<file path="config.mk">
export PLATFORM = asap7
export DESIGN_NAME = ecc_decoder
export DESIGN_NICKNAME = d
export VERILOG_FILES = /design/src/rtl/ecc_decoder.sv
export SDC_FILE = /design/constraint.sdc
export NUM_CORES = 1
export LEC_CHECK = 0
export BUFFER_PORTS_ARGS = -buffer_cell BUFx3_ASAP7_75t_R
export CELL_PAD_IN_SITES_DETAIL_PLACEMENT = 0
export CELL_PAD_IN_SITES_GLOBAL_PLACEMENT = 1
export CORE_MARGIN = 2
export CORE_UTILIZATION = 35
export CORNER = BC
export DETAILED_ROUTE_END_ITERATION = 8
export PLACE_DENSITY_LB_ADDON = 0.1
export SKIP_LAST_GASP = 1
export SLEW_MARGIN = 30
export SYNTH_ARGS = -nofsm -noshare
export SYNTH_HDL_FRONTEND = slang
export SYNTH_SLANG_ARGS = --single-unit
export TNS_END_PERCENT = 50
</file>
<file path="constraint.sdc">
# times in ps, capacitances in fF
create_clock -name clk -period 330 [get_ports clk]
set_clock_uncertainty 20 [all_clocks]
set_input_delay 99 -clock clk [delete_from_list [all_inputs] [get_ports clk]]
set_output_delay 99 -clock clk [all_outputs]
set_load 10 [all_outputs]
</file>
<file path="src/rtl/ecc_decoder.sv">
// Syndrome-based single-error-correcting decoder for 8/16/32-bit right-aligned codewords,
// with a two-stage valid/ready pipeline and saturating corrected/uncorrectable word counters.
module ecc_decoder #(
    parameter int AMBA_WORD = 32,
    parameter int CNT_WIDTH = 16
) (
    input  logic                 clk,
    input  logic                 rst,
    input  logic                 din_valid,
    output logic                 din_ready,
    input  logic [1:0]           codeword_width,
    input  logic [AMBA_WORD-1:0] din,
    output logic                 dout_valid,
    input  logic                 dout_ready,
    output logic [AMBA_WORD-1:0] dout,
    output logic [1:0]           num_of_errors,
    input  logic                 cnt_clr,
    output logic [CNT_WIDTH-1:0] corr_cnt,
    output logic [CNT_WIDTH-1:0] uncorr_cnt
);

    localparam logic [1:0] W_SMALL    = 2'b00;
    localparam logic [1:0] W_MEDIUM   = 2'b01;
    localparam logic [1:0] ERR_NONE   = 2'b00;
    localparam logic [1:0] ERR_CORR   = 2'b01;
    localparam logic [1:0] ERR_UNCORR = 2'b10;

    localparam logic [CNT_WIDTH-1:0] CNT_MAX = {CNT_WIDTH{1'b1}};
    localparam logic [CNT_WIDTH-1:0] CNT_ONE = {{(CNT_WIDTH-1){1'b0}}, 1'b1};

    // Parity row r of the code selected by w; row index r maps to syndrome bit r (top row = MSB).
    function automatic logic [31:0] row_mask(input logic [1:0] w, input logic [2:0] r);
        logic [31:0] m;
        m = 32'h0000_0000;
        case (w)
            W_SMALL: begin
                case (r)
                    3'd3:    m = 32'h0000_0078;
                    3'd2:    m = 32'h0000_00E4;
                    3'd1:    m = 32'h0000_00D2;
                    3'd0:    m = 32'h0000_00B1;
                    default: m = 32'h0000_0000;
                endcase
            end
            W_MEDIUM: begin
                case (r)
                    3'd4:    m = 32'h0000_96F0;
                    3'd3:    m = 32'h0000_FE08;
                    3'd2:    m = 32'h0000_F1C4;
                    3'd1:    m = 32'h0000_CDA2;
                    3'd0:    m = 32'h0000_AB61;
                    default: m = 32'h0000_0000;
                endcase
            end
            default: begin
                case (r)
                    3'd5:    m = 32'h6987_21E0;
                    3'd4:    m = 32'hFFFE_0010;
                    3'd3:    m = 32'hFF01_FC08;
                    3'd2:    m = 32'hF0F1_E384;
                    3'd1:    m = 32'hCCCD_9F42;
                    3'd0:    m = 32'hAAAB_56C1;
                    default: m = 32'h0000_0000;
                endcase
            end
        endcase
        return m;
    endfunction

    function automatic logic [31:0] width_mask(input logic [1:0] w);
        logic [31:0] m;
        case (w)
            W_SMALL:  m = 32'h0000_00FF;
            W_MEDIUM: m = 32'h0000_FFFF;
            default:  m = 32'hFFFF_FFFF;
        endcase
        return m;
    endfunction

    // Unused rows of the narrower codes are all-zero, so their syndrome bits stay 0.
    function automatic logic [5:0] calc_syndrome(input logic [31:0] cw, input logic [1:0] w);
        logic [5:0] syn;
        syn = 6'd0;
        for (int r = 0; r < 6; r++) begin
            syn[r] = ^(cw & row_mask(w, r[2:0]));
        end
        return syn;
    endfunction

    function automatic logic [5:0] column(input logic [1:0] w, input logic [4:0] j);
        logic [5:0]  col;
        logic [31:0] m;
        col = 6'd0;
        for (int r = 0; r < 6; r++) begin
            m      = row_mask(w, r[2:0]);
            col[r] = m[j];
        end
        return col;
    endfunction

    function automatic logic [31:0] extract_data(input logic [31:0] cw, input logic [1:0] w);
        logic [31:0] d;
        case (w)
            W_SMALL:  d = {28'd0, cw[7:4]};
            W_MEDIUM: d = {21'd0, cw[15:5]};
            default:  d = {6'd0, cw[31:6]};
        endcase
        return d;
    endfunction

    logic        s1_valid_r;
    logic [31:0] s1_cw_r;
    logic [1:0]  s1_width_r;
    logic [5:0]  s1_syn_r;

    logic                 dout_valid_r;
    logic [31:0]          dout_r;
    logic [1:0]           err_r;
    logic [CNT_WIDTH-1:0] corr_cnt_r;
    logic [CNT_WIDTH-1:0] uncorr_cnt_r;

    logic                 advance_s;
    logic                 accept_s;
    logic                 handshake_s;
    logic [31:0]          masked_cw_s;
    logic [31:0]          flip_s;
    logic [31:0]          data_s;
    logic [1:0]           err_s;
    logic [CNT_WIDTH-1:0] corr_next_s;
    logic [CNT_WIDTH-1:0] uncorr_next_s;

    assign advance_s   = ~dout_valid_r | dout_ready;
    assign din_ready   = ~s1_valid_r | advance_s;
    assign accept_s    = din_valid & din_ready;
    assign handshake_s = dout_valid_r & dout_ready;
    assign masked_cw_s = din[31:0] & width_mask(codeword_width);

    // Stage 1: capture the masked codeword, its width and its syndrome.
    always_ff @(posedge clk or negedge rst) begin
        if (!rst) begin
            s1_valid_r <= 1'b0;
            s1_cw_r    <= 32'd0;
            s1_width_r <= 2'b00;
            s1_syn_r   <= 6'd0;
        end else if (accept_s) begin
            s1_valid_r <= 1'b1;
            s1_cw_r    <= masked_cw_s;
            s1_width_r <= codeword_width;
            s1_syn_r   <= calc_syndrome(masked_cw_s, codeword_width);
        end else if (advance_s) begin
            s1_valid_r <= 1'b0;
        end
    end

    // Column matching: a single matching column pinpoints the flipped bit; none or several is uncorrectable.
    always_comb begin
        flip_s = 32'd0;
        data_s = 32'd0;
        err_s  = ERR_NONE;
        for (int j = 0; j < 32; j++) begin
            flip_s[j] = (s1_syn_r != 6'd0) && (column(s1_width_r, j[4:0]) == s1_syn_r);
        end
        if (s1_syn_r == 6'd0) begin
            err_s  = ERR_NONE;
            data_s = extract_data(s1_cw_r, s1_width_r);
        end else if ($onehot(flip_s)) begin
            err_s  = ERR_CORR;
            data_s = extract_data(s1_cw_r ^ flip_s, s1_width_r);
        end else begin
            err_s  = ERR_UNCORR;
            data_s = extract_data(s1_cw_r, s1_width_r);
        end
    end

    // Stage 2: result register, held while the consumer stalls.
    always_ff @(posedge clk or negedge rst) begin
        if (!rst) begin
            dout_valid_r <= 1'b0;
            dout_r       <= 32'd0;
            err_r        <= ERR_NONE;
        end else if (advance_s) begin
            dout_valid_r <= s1_valid_r;
            if (s1_valid_r) begin
                dout_r <= data_s;
                err_r  <= err_s;
            end
        end
    end

    // Counter next-state: clear wins over a same-cycle increment; both saturate at all-ones.
    always_comb begin
        corr_next_s   = corr_cnt_r;
        uncorr_next_s = uncorr_cnt_r;
        if (cnt_clr) begin
            corr_next_s   = {CNT_WIDTH{1'b0}};
            uncorr_next_s = {CNT_WIDTH{1'b0}};
        end else if (handshake_s && (err_r == ERR_CORR) && (corr_cnt_r != CNT_MAX)) begin
            corr_next_s = corr_cnt_r + CNT_ONE;
        end else if (handshake_s && (err_r == ERR_UNCORR) && (uncorr_cnt_r != CNT_MAX)) begin
            uncorr_next_s = uncorr_cnt_r + CNT_ONE;
        end else begin
            corr_next_s   = corr_cnt_r;
            uncorr_next_s = uncorr_cnt_r;
        end
    end

    // Counter registers.
    always_ff @(posedge clk or negedge rst) begin
        if (!rst) begin
            corr_cnt_r   <= {CNT_WIDTH{1'b0}};
            uncorr_cnt_r <= {CNT_WIDTH{1'b0}};
        end else begin
            corr_cnt_r   <= corr_next_s;
            uncorr_cnt_r <= uncorr_next_s;
        end
    end

    assign dout_valid    = dout_valid_r;
    assign dout          = dout_r;
    assign num_of_errors = err_r;
    assign corr_cnt      = corr_cnt_r;
    assign uncorr_cnt    = uncorr_cnt_r;

endmodule

</file>
Word level (Yosys, flattened, before mapping):

Cells that the tools add are included.
W data, S select, Z words.

* output and inout port bits: 68
* word-level logic and storage cells: 181
* input bits: 39
* bits in registers: 108

* mux-type cells: 32
* bitwise operators: 14
* reduce and logical (&&, ||, !) cells: 53
* equal/unequal tests: 40
* $add $sub $neg: 33

Operators with widths (number)
* $pmux W32 S2: 11
* $mux W32: 8
* $and A32 B32 Y32: 7
* $eq A6 B6 Y1: 32
* $reduce_xor A32 Y1: 6
* $pmux W26 S2: 2
* $mux W16: 5
* $mux W31: 2
* $logic_and A1 B1 Y1: 36
* $add A1 B1 Y2: 16
* $add A16 B1 Y16 const B: 2
* $ne A16 B16 Y1 const B: 2
* $xor A32 B32 Y32: 1
* $add A2 B2 Y3: 8
* $add A3 B3 Y4: 4
* $add A4 B4 Y5: 2
* $add A5 B5 Y6: 1
* $eq A2 B1 Y1 const B: 3
* $eq A6 B1 Y1 const B: 1
* $logic_not A6 Y1: 1
* $reduce_bool A2 Y1: 3
* $reduce_bool A6 Y1: 1
* $logic_not A2 Y1: 2
* $mux W2: 2
* 8 further kinds: 14

Depth between registers and ports, before layout:

Gate-level depths: netlist of the first run.

* word-level depth: 13
* gate-level depth with buffers: 11

Worst setup path before layout of the first run:

OpenSTA, ideal clock, no wires.

* kind: input to register
* from: input codeword_width[1]
* to: register s1_syn_r[3]
* setup slack: 7.7 ps
* setup time: 14.7 ps
* cell stages on the path: 10
* arrival: 287.6 ps
* required time: 295.3 ps
* cell sequence: BUFx2 INVx1 AO21x1 OA21x2 XNOR2x2 XNOR2x2 XNOR2x2 XNOR2x2 NAND2x1 OA21x2

* word-level cells in the longest chain between the ends: 5

Ends and longest elaborated chain
* start: declaration: line 11 `input logic [1:0] codeword_width,`
* $eq A2 B1 Y1 or $logic_not A2 Y1 (tied branches): line 35, 72
* $pmux W32 S2 (on tied branches): line 35, 72
* $mux W32 or $and A32 B32 Y32 (tied branches): line 145, 136
* $and A32 B32 Y32 (*): line 85 `syn[r] = ^(cw & row_mask(w, r[2:0]));`
* $reduce_xor A32 Y1 (*): line 85
* end signal: assignment: line 149 `s1_syn_r <= calc_syndrome(masked_cw_s, codeword_width);`
* end: declaration: line 114 `logic [5:0] s1_syn_r;`

Mark *: on every way between the ends. The rest lies on a longest branch, timed or not. The select of a mux whose other input is x is not followed.
A chain may end at the register's enable or synchronous reset.

Worst setup path after layout of the first run:

* from: register uncorr_cnt_r[3] (netlist: uncorr_cnt[3])
* to: register uncorr_cnt_r[7] (netlist: uncorr_cnt[7])

* word-level cells in the longest chain between the ends: 4

Ends and longest elaborated chain
* start: declaration: line 120 `logic [CNT_WIDTH-1:0] uncorr_cnt_r;`
* start signal: assignment: line 211 `uncorr_cnt_r <= {CNT_WIDTH{1'b0}};`
* start signal: assignment: line 214 `uncorr_cnt_r <= uncorr_next_s;`
* $add A16 B1 Y16 or $ne A16 B16 Y1 (tied branches): line 200, 199
* $mux W16 or $logic_and A1 B1 Y1 (tied branches): line 199 `end else if (handshake_s && (err_r == ERR_UNCORR) && (uncorr_cnt_r != CNT_MAX)) begin`
* $mux W16 or $reduce_bool A2 Y1 (tied branches)
* $mux W16 or $reduce_and A2 Y1 (tied branches)

Several ways; a longest one is shown, not always the timed one. The select of a mux whose other input is x is not followed.

==> metrics.txt, run 1 <==
Slew HR 70.09%; core area 293.0 um2; pwr dens 15440 mW/mm2; WHS 18.25 ps; nets 1028; CTS tree done; row cnt 63; measured slew at the worst slew-check pin 95.72 ps; Critical Path Source Type flop; worst hold path class flop to flop; reg2reg path depth 8; final hold violation count 0; Ports 107; sequential share of the synthesized area 35.47%; vias in the first global route 6769; synth warn 1; hold path startpoint dout[3]$_DFFE_PN0P_; port bufs 100; die area 453.6 um2; worst reg2reg startpoint uncorr_cnt[3]$_DFFE_PN0P_; final slew viol count 0; design area 124.3 um2; via count 7457; wire length per cell 2.315 um; most frequent cells in the layout BUFx3 (138), INVx1 (106), DFFASRHQNx1 (98), TIEHIx1 (98), XNOR2x2 (95); post-route minimum period 321.0 ps; Fin Setup TNS 0 ps; DIE WIDTH 21.30 um; first-pass GRT wire length 3905 um; FMAX 3115 MHz; Die Y 21.30 um; top cell type by total area after synthesis DFFASRHQNx1; total CTS buffers 9; crit path to uncorr_cnt[7]$_DFFE_PN0P_; Place WS 4.370 ps; largest net degree at the start of global routing 37; Root Driver BUFx4; critical path arrival 339 ps; Starting Density 35.74%; total gr overflow 0; n_diodes 0; RSZ-0062 raised after global routing false; CTS Sinks 98; crit path from uncorr_cnt[3]$_DFFE_PN0P_; worst-path maximum fanout 9; Final HPWL DP 2101 um; Yosys cell types 41; crit share post-route 97.28%; crit path kind flop to flop; DRC Markers 0; worst skew pair latency 51 ps; GPL Wtd Cong 0.5498; max-cap check violation count 0; VDD IR-drop max 3.372 mV; Gate Count Post-Synth 782; R2R Setup Slk 9 ps; Pre-Repair DR Iteration Count 4; final wirelength 2593 um; postcts setup bufs 0; status finished clean; initial drt markers 207; Yosys reg bits 98; Syn-to-layout area delta 18.71%; post-route ant nets 0; Crit Reg-Reg Endpoint uncorr_cnt[7]$_DFFE_PN0P_; clock-pin slew on the worst setup and hold paths 25 ps; Total Routing Usage GR 6.736%; Hold-fix buffers, CTS 0; share of cells above drive strength 1 38.33%; top post-synthesis cells by area DFFASRHQNx1 (35%), XNOR2x2 (15%), AO21x1 (5.5%); Worst Path Required 348 ps; final setup fails 0; Yosys top cell area share 35.47%; Avg Inst Size Synth 0.1339 um2; commonest non-fill, non-tap cell in the layout BUFx3; crit path setup slack, layout 8.988 ps; Mapped Area 104.7 um2; DP Area 122.1 um2; crit end category flop; clk buf depth 2; H-tree levels 3; drt via density 6.658; leakage power total 72.78 nW
## critical path, stage by stage, from the launching register on
cell and delay [ps]:
DFFASRHQNx1 49, OR4x2 37, OR4x2 37, OR5x1 43, OR4x2 38, NAND2x2 19
OR2x6 24, XNOR2x2 21, AND2x2 14
## cells in the mapped netlist, drive strengths merged
cell	n
INV	107
DFFASRHQN	98
XNOR2	95
AO21	66
AND3	64
BUF	51
AND2	48
NAND2	31
OR3	28
NOR2	26
AO22	21
OA21	18
XOR2	17
OR4	16
AND4	15
OR2	15
OAI21	12
OA211	10
AO221	7
OR5	6
AO32	5
AOI21	5
AOI22	5
AND5	4
AOI221	2
NAND3	2
NOR3	2
OA31	2
AO222	1
AOI211	1
TIEHI	1
TIELO	1
## where the power goes
group	leakage, nW	internal, W	switching [W]	total (W)
combinational	60.9	0.000561	0.000635	0.00120
sequential	10.5	0.000406	0.0000475	0.000453
clock	1.37	0.0000965	0.000174	0.000270
total	72.8	0.00106	0.000857	0.00192
## per-stage QoR
| step | total power (W) | cells | util (%) |
|---|---|---|---|
| after floorplan | 0.001449 | 884 | - |
| after global placement | 0.001666 | 1104 | 41.68 |
| after detailed placement | 0.001666 | 1104 | 41.68 |
| after CTS | 0.001935 | 1120 | 42.42 |
| after global routing | 0.001993 | 1120 | 42.43 |
| final | 0.001920 | 1120 | 42.43 |
## sequential cells by signal (all words and copies together) (netlist names)
| name | cells |
|---|---|
| corr_cnt | 16 |
| dout | 26 |
| dout_valid | 1 |
| num_of_errors | 2 |
| s1_cw_r | 28 |
| s1_syn_r | 6 |
| s1_valid_r | 1 |
| s1_width_r | 2 |
| uncorr_cnt | 16 |
## kinds of logic after synthesis
group | share of synthesized area (%)
compound gates | 16.27
simple gates | 22.90
buf+inv | 8.116
other cells | 0.08353
xor+xnor | 17.15
flops | 35.47
## layout make-up
| cell class | count | area [um2] |
|---|---|---|
| clock buffer | 10 | 1.094 |
| clock inverter | 6 | 1.079 |
| fill | 1591 | 168.7 |
| inverter | 107 | 4.695 |
| multi-input combinational | 524 | 58.99 |
| sequential | 98 | 37.15 |
| tap | 126 | 3.674 |
| tie | 104 | 4.549 |
| timing repair buffer | 145 | 13.09 |
## timing repair
item	CTS	global route
endpoints found under the setup margin	0	3
hold endpoints to repair	0	0
resized for setup	0	1
## metal layers
layer	vias to the layer above	routed length (um)	track usage [%]	share of wire (%)
M1	2912	-	-	-
M2	4218	1153	16.51	44
M3	271	1188	12.57	46
M4	56	194	2.572	7.5
M5	0	57	1.289	2.2
M6	0	0	0	0
M7	-	0	0	0
## how the worst min path moves through the flow
stage / endpoint / slack, ps / cells after the start
after floorplan: dout[3]$_DFFE_PN0P_ / 17 / 1
after CTS: dout[3]$_DFFE_PN0P_ / 19 / 1
after global placement: dout[3]$_DFFE_PN0P_ / 18 / 1
after detailed placement: dout[3]$_DFFE_PN0P_ / 18 / 1
final: dout[3]$_DFFE_PN0P_ / 18 / 1
after global routing: dout[3]$_DFFE_PN0P_ / 19 / 1
Power figures use the tool's default switching activity.
==> inputs of run 2 (changes only) <==
--- a/config.mk
+++ b/config.mk
@@ -12,6 +12,7 @@
 export CORE_UTILIZATION = 35
 export CORNER = BC
 export DETAILED_ROUTE_END_ITERATION = 8
+export MAX_ROUTING_LAYER = M5
 export PLACE_DENSITY_LB_ADDON = 0.1
 export SKIP_LAST_GASP = 1
 export SLEW_MARGIN = 30
==> run 2 against run 1 <==
Total power is 0.14% higher. Global-route usage is 2.1 points higher. Sequential power hardly changed.
==> metrics.txt, run 2 (synthesized netlist as in run 1, its figures left out) <==
crit end category flop; DRC Markers 0 (unchanged); GPL Wtd Cong 0.6051 (+10%); clock group share of total power 14.2% (about the same); total gr overflow 0 (unchanged); CTS tree done; critical path arrival 338 ps (about the same); first-pass GRT wire length 3903 um (about the same); nets 1028 (unchanged); Worst Path Required 347 ps (about the same); largest net degree at the start of global routing 37 (unchanged); vias in the first global route 6705 (-0.95%); clock-pin slew on the worst setup and hold paths 24 ps (about the same); worst hold path class flop to flop; Net Sw Frac 44.67% (+0.050 points); Most flops, register s1_cw_r; crit share post-route 97.19% (about the same); crit path setup slack, layout 9.280 ps (+0.2918 ps); measured slew at the worst slew-check pin 88.69 ps (-7.034 ps); worst-path maximum fanout 36 (+27); Pre-Repair DR Iteration Count 4 (unchanged); commonest non-fill, non-tap cell in the layout BUFx3; most frequent cells in the layout BUFx3 (138), INVx1 (106), DFFASRHQNx1 (98), TIEHIx1 (98), XNOR2x2 (95); Total Routing Usage GR 8.811% (+2.1 points); Slowest-stage cell, CP DFFASRHQNx1; P_sw 0.0008588 W (+0.25%); WP buf/inv 1 (+1); worst skew pair latency 52 ps (about the same); final slew viol count 0 (unchanged); Ports 107 (unchanged); number of flip-flops in the largest register 28 (unchanged); final wirelength 2581 um (-0.46%); final hold violation count 0 (unchanged); Place WS 4.368 ps (-0.001970 ps); Hold-fix buffers, CTS 0 (unchanged); Starting Density 35.74% (unchanged); die area 453.6 um2 (unchanged); Die Y 21.30 um (unchanged); final setup fails 0 (unchanged); Critical Path Source Type flop; VDD IR-drop max 3.537 mV (+4.9%); Worst path max stage delay 45 ps (-4 ps); Root Driver BUFx4; clk buf depth 2 (unchanged); status finished clean; CTS Sinks 98 (unchanged); port bufs 100 (unchanged); core area 293.0 um2 (unchanged); Slew HR 72.28% (+2.2 points); drt via density 6.610 (-0.72%); share of cells above drive strength 1 38.33% (unchanged); Reg power frac 23.6% (about the same); max-cap check violation count 0 (unchanged); Logic pwr share 62.2% (about the same); total CTS buffers 9 (unchanged); postcts setup bufs 0 (unchanged); Fin Setup TNS 0 ps (unchanged); Final HPWL DP 2100 um (about the same); row cnt 63 (unchanged); wire length per cell 2.304 um (-0.46%); initial drt markers 240 (+16%); pwr dens 15440 mW/mm2 (about the same); H-tree levels 3 (unchanged); Syn-to-layout area delta 18.92%; RSZ-0062 raised after global routing false; via count 7403 (-0.72%); post-route ant nets 0 (unchanged); crit path kind flop to flop; leakage power total 72.79 nW (about the same); post-route minimum period 320.7 ps (-0.2918 ps); Power Total 0.001923 W (+0.14%); Int Power 0.001064 W (about the same); FMAX 3118 MHz (about the same); n_diodes 0 (unchanged); delay-heaviest family, CP compound AO/OA/AOI/OAI gates; DIE WIDTH 21.30 um (unchanged); CP Cell Sequence BUFx6f -> XNOR2x2 -> AND5x1 -> OA21x2 -> OR4x1 -> OR4x1 -> OA31x2 -> AO21x1 -> AOI22x1 -> OA21x2
==> run 2: worst paths after layout <==
path,cells past startpoint,slack [ps],to,start
max,10,9,dout[4]$_DFFE_PN0P_,s1_width_r[1]$_DFFE_PN0P_
max reg2reg,10,9,dout[4]$_DFFE_PN0P_,s1_width_r[1]$_DFFE_PN0P_
min reg2reg,1,18,dout[3]$_DFFE_PN0P_,dout[3]$_DFFE_PN0P_
max in group asynchronous,2,186,corr_cnt[6]$_DFFE_PN0P_,rst
min,1,18,dout[3]$_DFFE_PN0P_,dout[3]$_DFFE_PN0P_
min in group asynchronous,1,29,dout[5]$_DFFE_PN0P_,rst
==> run 2: routing by layer <==
layer	global-route usage, %	up-vias	wire, um
M7	-	-	0
M6	-	0	0
M5	1.553	0	67
M4	2.080	53	189
M3	12.53	292	1162
M2	16.92	4146	1161
M1	-	2912	-
==> run 2: what timing repair did <==
item,in CTS,in global routing
endpoints found under the hold margin,0,0
gates resized for setup,0,1
setup endpoints to repair,0,3
==> run 2: metrics by stage <==
stage | area, um2 | std cells | hold WS (ps) | util [%]
3_3_place_gp | 122.1 | 1104 | 18.20 | 41.68
5_1_grt | 124.5 | 1120 | 20.91 | 42.50
2_1_floorplan | 109.2 | 884 | 16.87 | -
6_report | 124.5 | 1120 | 18.28 | 42.50
4_1_cts | 124.5 | 1120 | 18.81 | 42.50
3_5_place_dp | 122.1 | 1104 | 18.36 | 41.68
==> run 2: final cells by class <==
cell class / count / area, um2
Fill cell: 1602 / 168.5
Clock buffer: 10 / 1.094
Tap cell: 126 / 3.674
Clock inverter: 6 / 1.298
Multi-Input combinational cell: 524 / 58.99
Inverter: 107 / 4.695
Tie cell: 104 / 4.549
Timing Repair Buffer: 145 / 13.09
Sequential cell: 98 / 37.15
==> run 2: power groups by stage <==
stage | clock (W) | combinational [W] | sequential (W)
6_report | 0.000273 | 0.00120 | 0.000453
3_3_place_gp | 0 | 0.00120 | 0.000464
3_5_place_dp | 0 | 0.00120 | 0.000465
4_1_cts | 0.000280 | 0.00120 | 0.000454
2_1_floorplan | 0 | 0.000999 | 0.000450
5_1_grt | 0.000293 | 0.00125 | 0.000458
==> inputs of run 3 (changes only) <==
--- a/config.mk
+++ b/config.mk
@@ -5,6 +5,7 @@
 export SDC_FILE = /design/constraint.sdc
 export NUM_CORES = 1
 export LEC_CHECK = 0
+export ABC_AREA = 1
 export BUFFER_PORTS_ARGS = -buffer_cell BUFx3_ASAP7_75t_R
 export CELL_PAD_IN_SITES_DETAIL_PLACEMENT = 0
 export CELL_PAD_IN_SITES_GLOBAL_PLACEMENT = 1
==> run 3 against run 2 <==
Flip-flop and latch count unchanged. Sequential share of layout area decreased by 2.5 points. Cell count increased by 7.6%. Non-clock buffer count increased by 10. Critical path depth increased by 4. First-iteration DRC count decreased by 44%. Via count decreased by 1.9%. Hold slack improved by 6.6 ps. Total power increased by 8.6%. Register-to-register slack improved by 10 ps. Sequential power increased by 3%. Critical path type unchanged. Critical endpoint unchanged. Largest cell class unchanged. Largest power group unchanged. Highest routed layer unchanged.
==> metrics.txt, run 3 <==
Critical Path Source Type flop; Mapped Area 114.6 um2 (+9.4%); CTS Sinks 98 (unchanged); most numerous cell on the critical path NOR2x1; synth warn 1 (unchanged); worst skew pair latency 53 ps (about the same); largest net degree at the start of global routing 49 (+32%); WHS 24.86 ps (+6.578 ps); VDD IR-drop max 5.202 mV (+47%); DR WL M4 145 um (-23%); drt via density 6.027 (-8.8%); Yosys cell types 40 (-2.4%); n_diodes 0 (unchanged); Ports 107 (unchanged); Final HPWL DP 2066 um (-1.6%); Syn-to-layout area delta 18.54%; die area 488.1 um2 (+7.6%); Die Y 22.09 um (+3.7%); Worst path max stage delay 55 ps (+10 ps); wire length on M2 1062 um (-8.5%); GPL Wtd Cong 0.5762 (-4.8%); nets 1107 (+7.7%); status finished clean; critical path arrival 328 ps (-10 ps); share of cells above drive strength 1 34.95% (-3.4 points); CTS tree done; total CTS buffers 9 (unchanged); DIE WIDTH 22.09 um (+3.7%); Root Driver BUFx4; Reg power frac 22.3% (-1.3 points); crit share post-route 94.11% (-3.1 points); Gate Count Post-Synth 831 (+6.3%); P_sw 0.0009769 W (+14%); RSZ-0062 raised after global routing false; PostCTS Resize Cnt 0 (unchanged); Most flops, register s1_cw_r; top post-synthesis cells by area DFFASRHQNx1 (32%), XOR2x2 (13%), NOR2x1 (8.3%); via count 7263 (-1.9%); wire length per cell 2.038 um (-12%); vias in the first global route 7029 (+4.8%); final slew viol count 0 (unchanged); Yosys top cell area share 32.43% (-3.0 points); first-pass GRT wire length 3858 um (-1.2%); clk buf depth 2 (unchanged); row cnt 66 (+4.8%); delay-heaviest family, CP simple AND/OR/NAND/NOR gates; CP Cell Sequence BUFx3 -> XOR2x2 -> NOR2x1 -> NAND2x2 -> NOR2x1 -> NOR2x1 -> NAND2x1 -> INVx1 -> AND2x2 -> NAND2x1 -> OAI21x1 -> AOI21x1 -> AND2x2 -> OAI21x1; WP buf/inv 2 (+1); pwr dens 15370 mW/mm2 (-0.44%); number of flip-flops in the largest register 28 (unchanged); routed length on M3 1194 um (+2.8%); final wirelength 2456 um (-4.8%); Avg Inst Size Synth 0.1379 um2 (+2.9%); clock group share of total power 13.1% (-1.1 points); crit end category flop; Starting Density 35.65% (-0.095 points); H-tree levels 3 (unchanged); Cells after DPL 1189 (+7.7%); FMAX 3220 MHz (+3.3%); crit path kind flop to flop; Worst Path Required 347 ps (about the same); final hold violation count 0 (unchanged); postcts setup bufs 0 (unchanged); commonest non-fill, non-tap cell in the layout BUFx3; Hold-fix buffers, CTS 0 (unchanged); clock-pin slew on the worst setup and hold paths 21 ps (-3 ps); most common cell in the netlist INVx1; initial drt markers 135 (-44%); Net Sw Frac 46.80% (+2.1 points); post-route minimum period 310.5 ps (-10.17 ps); Total Routing Usage GR 8.152% (-0.66 points); Pre-Repair DR Iteration Count 4 (unchanged); ys flop type DFFASRHQNx1; Slowest-stage cell, CP DFFASRHQNx1; total gr overflow 0 (unchanged); worst hold path class flop to flop; core area 321.4 um2 (+9.7%); fillers 1711 (+6.8%); commonest cells in the netlist INVx1 (129), NOR2x1 (109), DFFASRHQNx1 (98), XOR2x2 (93); sequential share of the synthesized area 32.43% (-3.0 points); Fin Setup TNS 0 ps (unchanged); share of flip-flops with an asynchronous set or reset 100.0% (unchanged); post-route ant nets 0 (unchanged); most frequent cells in the layout BUFx3 (150), INVx1 (129), NOR2x1 (109); measured slew at the worst slew-check pin 147.3 ps (+58.60 ps); top cell type by total area after synthesis DFFASRHQNx1; DRC Markers 0 (unchanged); port bufs 100 (unchanged); Post-Layout Cell Count 1205 (+7.6%); max-cap check violation count 0 (unchanged); Yosys reg bits 98 (unchanged); Logic pwr share 64.6% (+2.4 points); Slew HR 53.97% (-18 points); final setup fails 0 (unchanged); leakage power total 75.87 nW (+4.2%); worst-path maximum fanout 6 (-83%); Int Power 0.001110 W (+4.4%)
==> run 3: changes by cell type after synthesis, moves of 25 or more <==
| cell | change |
|---|---|
| NOR2x1 | +83 |
| XOR2x2 | +76 |
| XNOR2x2 | -67 |
| AND3x1 | -55 |
| OAI21x1 | +32 |
| AOI21x1 | +31 |
| AND2x2 | -30 |
| BUFx2 | -27 |
| NAND2x1 | +25 |
==> run 3: kinds of logic (layout without fill, tap and decap cells) <==
logic type / count (synthesis) / after routing / synth area share [%]
flip-flops: 98 / 98 / 32.43
XOR/XNOR: 122 / 122 / 17.09
AND/OR/NAND/NOR: 261 / 261 / 25.35
buffers and inverters: 173 / 313 / 8.055
AO/OA/AOI/OAI: 175 / 175 / 17.00
other: 2 / 104 / 0.07636
==> run 3: final cells by class <==
cell class | instances | area (um2) | area share [%]
clock buffers | 13 | 1.531 | 1.127
multi-input cells | 558 | 68.22 | 50.23
flip-flops and latches | 98 | 37.15 | 27.35
well taps | 132 | 3.849 | 2.834
repair buffers | 155 | 13.85 | 10.20
inverters | 142 | 6.415 | 4.724
tie cells | 104 | 4.549 | 3.349
clock inverters | 3 | 0.2479 | 0.1825
==> run 3: worst paths after layout <==
path	from	end	slack, ps	cells past startpoint
min in group asynchronous	rst	corr_cnt[7]$_DFFE_PN0P_	33	1
worst max-delay path	s1_width_r[1]$_DFFE_PN0P_	dout[4]$_DFFE_PN0P_	19	14
worst max register to register	s1_width_r[1]$_DFFE_PN0P_	dout[4]$_DFFE_PN0P_	19	14
max in group asynchronous	rst	s1_cw_r[11]$_DFFE_PN0P_	188	2
worst min register to register	corr_cnt[15]$_DFFE_PN0P_	corr_cnt[15]$_DFFE_PN0P_	25	1
worst min-delay path	corr_cnt[15]$_DFFE_PN0P_	corr_cnt[15]$_DFFE_PN0P_	25	1
==> run 3: stage by stage <==
stage | power, W | instance area (um2) | worst slack (ps) | util [%]
floorplan | 0.001641 | 119.2 | 0.3048 | -
global placement | 0.001840 | 134.0 | -1.926 | 41.70
detailed placement | 0.001838 | 134.0 | -3.507 | 41.70
CTS | 0.002113 | 135.8 | 18.08 | 42.26
global route | 0.002179 | 135.8 | 3.791 | 42.26
finish | 0.002087 | 135.8 | 19.45 | 42.26
==> run 3: power groups by stage <==
| stage | Sequential (W) | Combinational [W] | Clock, W |
|---|---|---|---|
| final | 0.000465 | 0.00135 | 0.000274 |
| after global routing | 0.000471 | 0.00141 | 0.000294 |
| after detailed placement | 0.000476 | 0.00136 | 0 |
| after CTS | 0.000466 | 0.00136 | 0.000283 |
| after floorplan | 0.000459 | 0.00118 | 0 |
| after global placement | 0.000476 | 0.00136 | 0 |
==> run 3: per-layer routing <==
layer	global-route usage [%]	up-vias	part of all wire (%)
M7	-	-	0
M6	-	0	0
M5	1.449	0	2.2
M4	2.024	57	5.9
M3	12.64	177	49
M2	14.31	4078	43
M1	-	2951	-
==> run 3: worst reg2reg max path: stages (launching register included) <==
cell	delay, ps
DFFASRHQNx1	55
BUFx3	26
XOR2x2	33
NOR2x1	20
NAND2x2	16
NOR2x1	14
NOR2x1	12
NAND2x1	7
INVx1	9
AND2x2	16
NAND2x1	7
OAI21x1	10
AOI21x1	19
AND2x2	24
OAI21x1	8
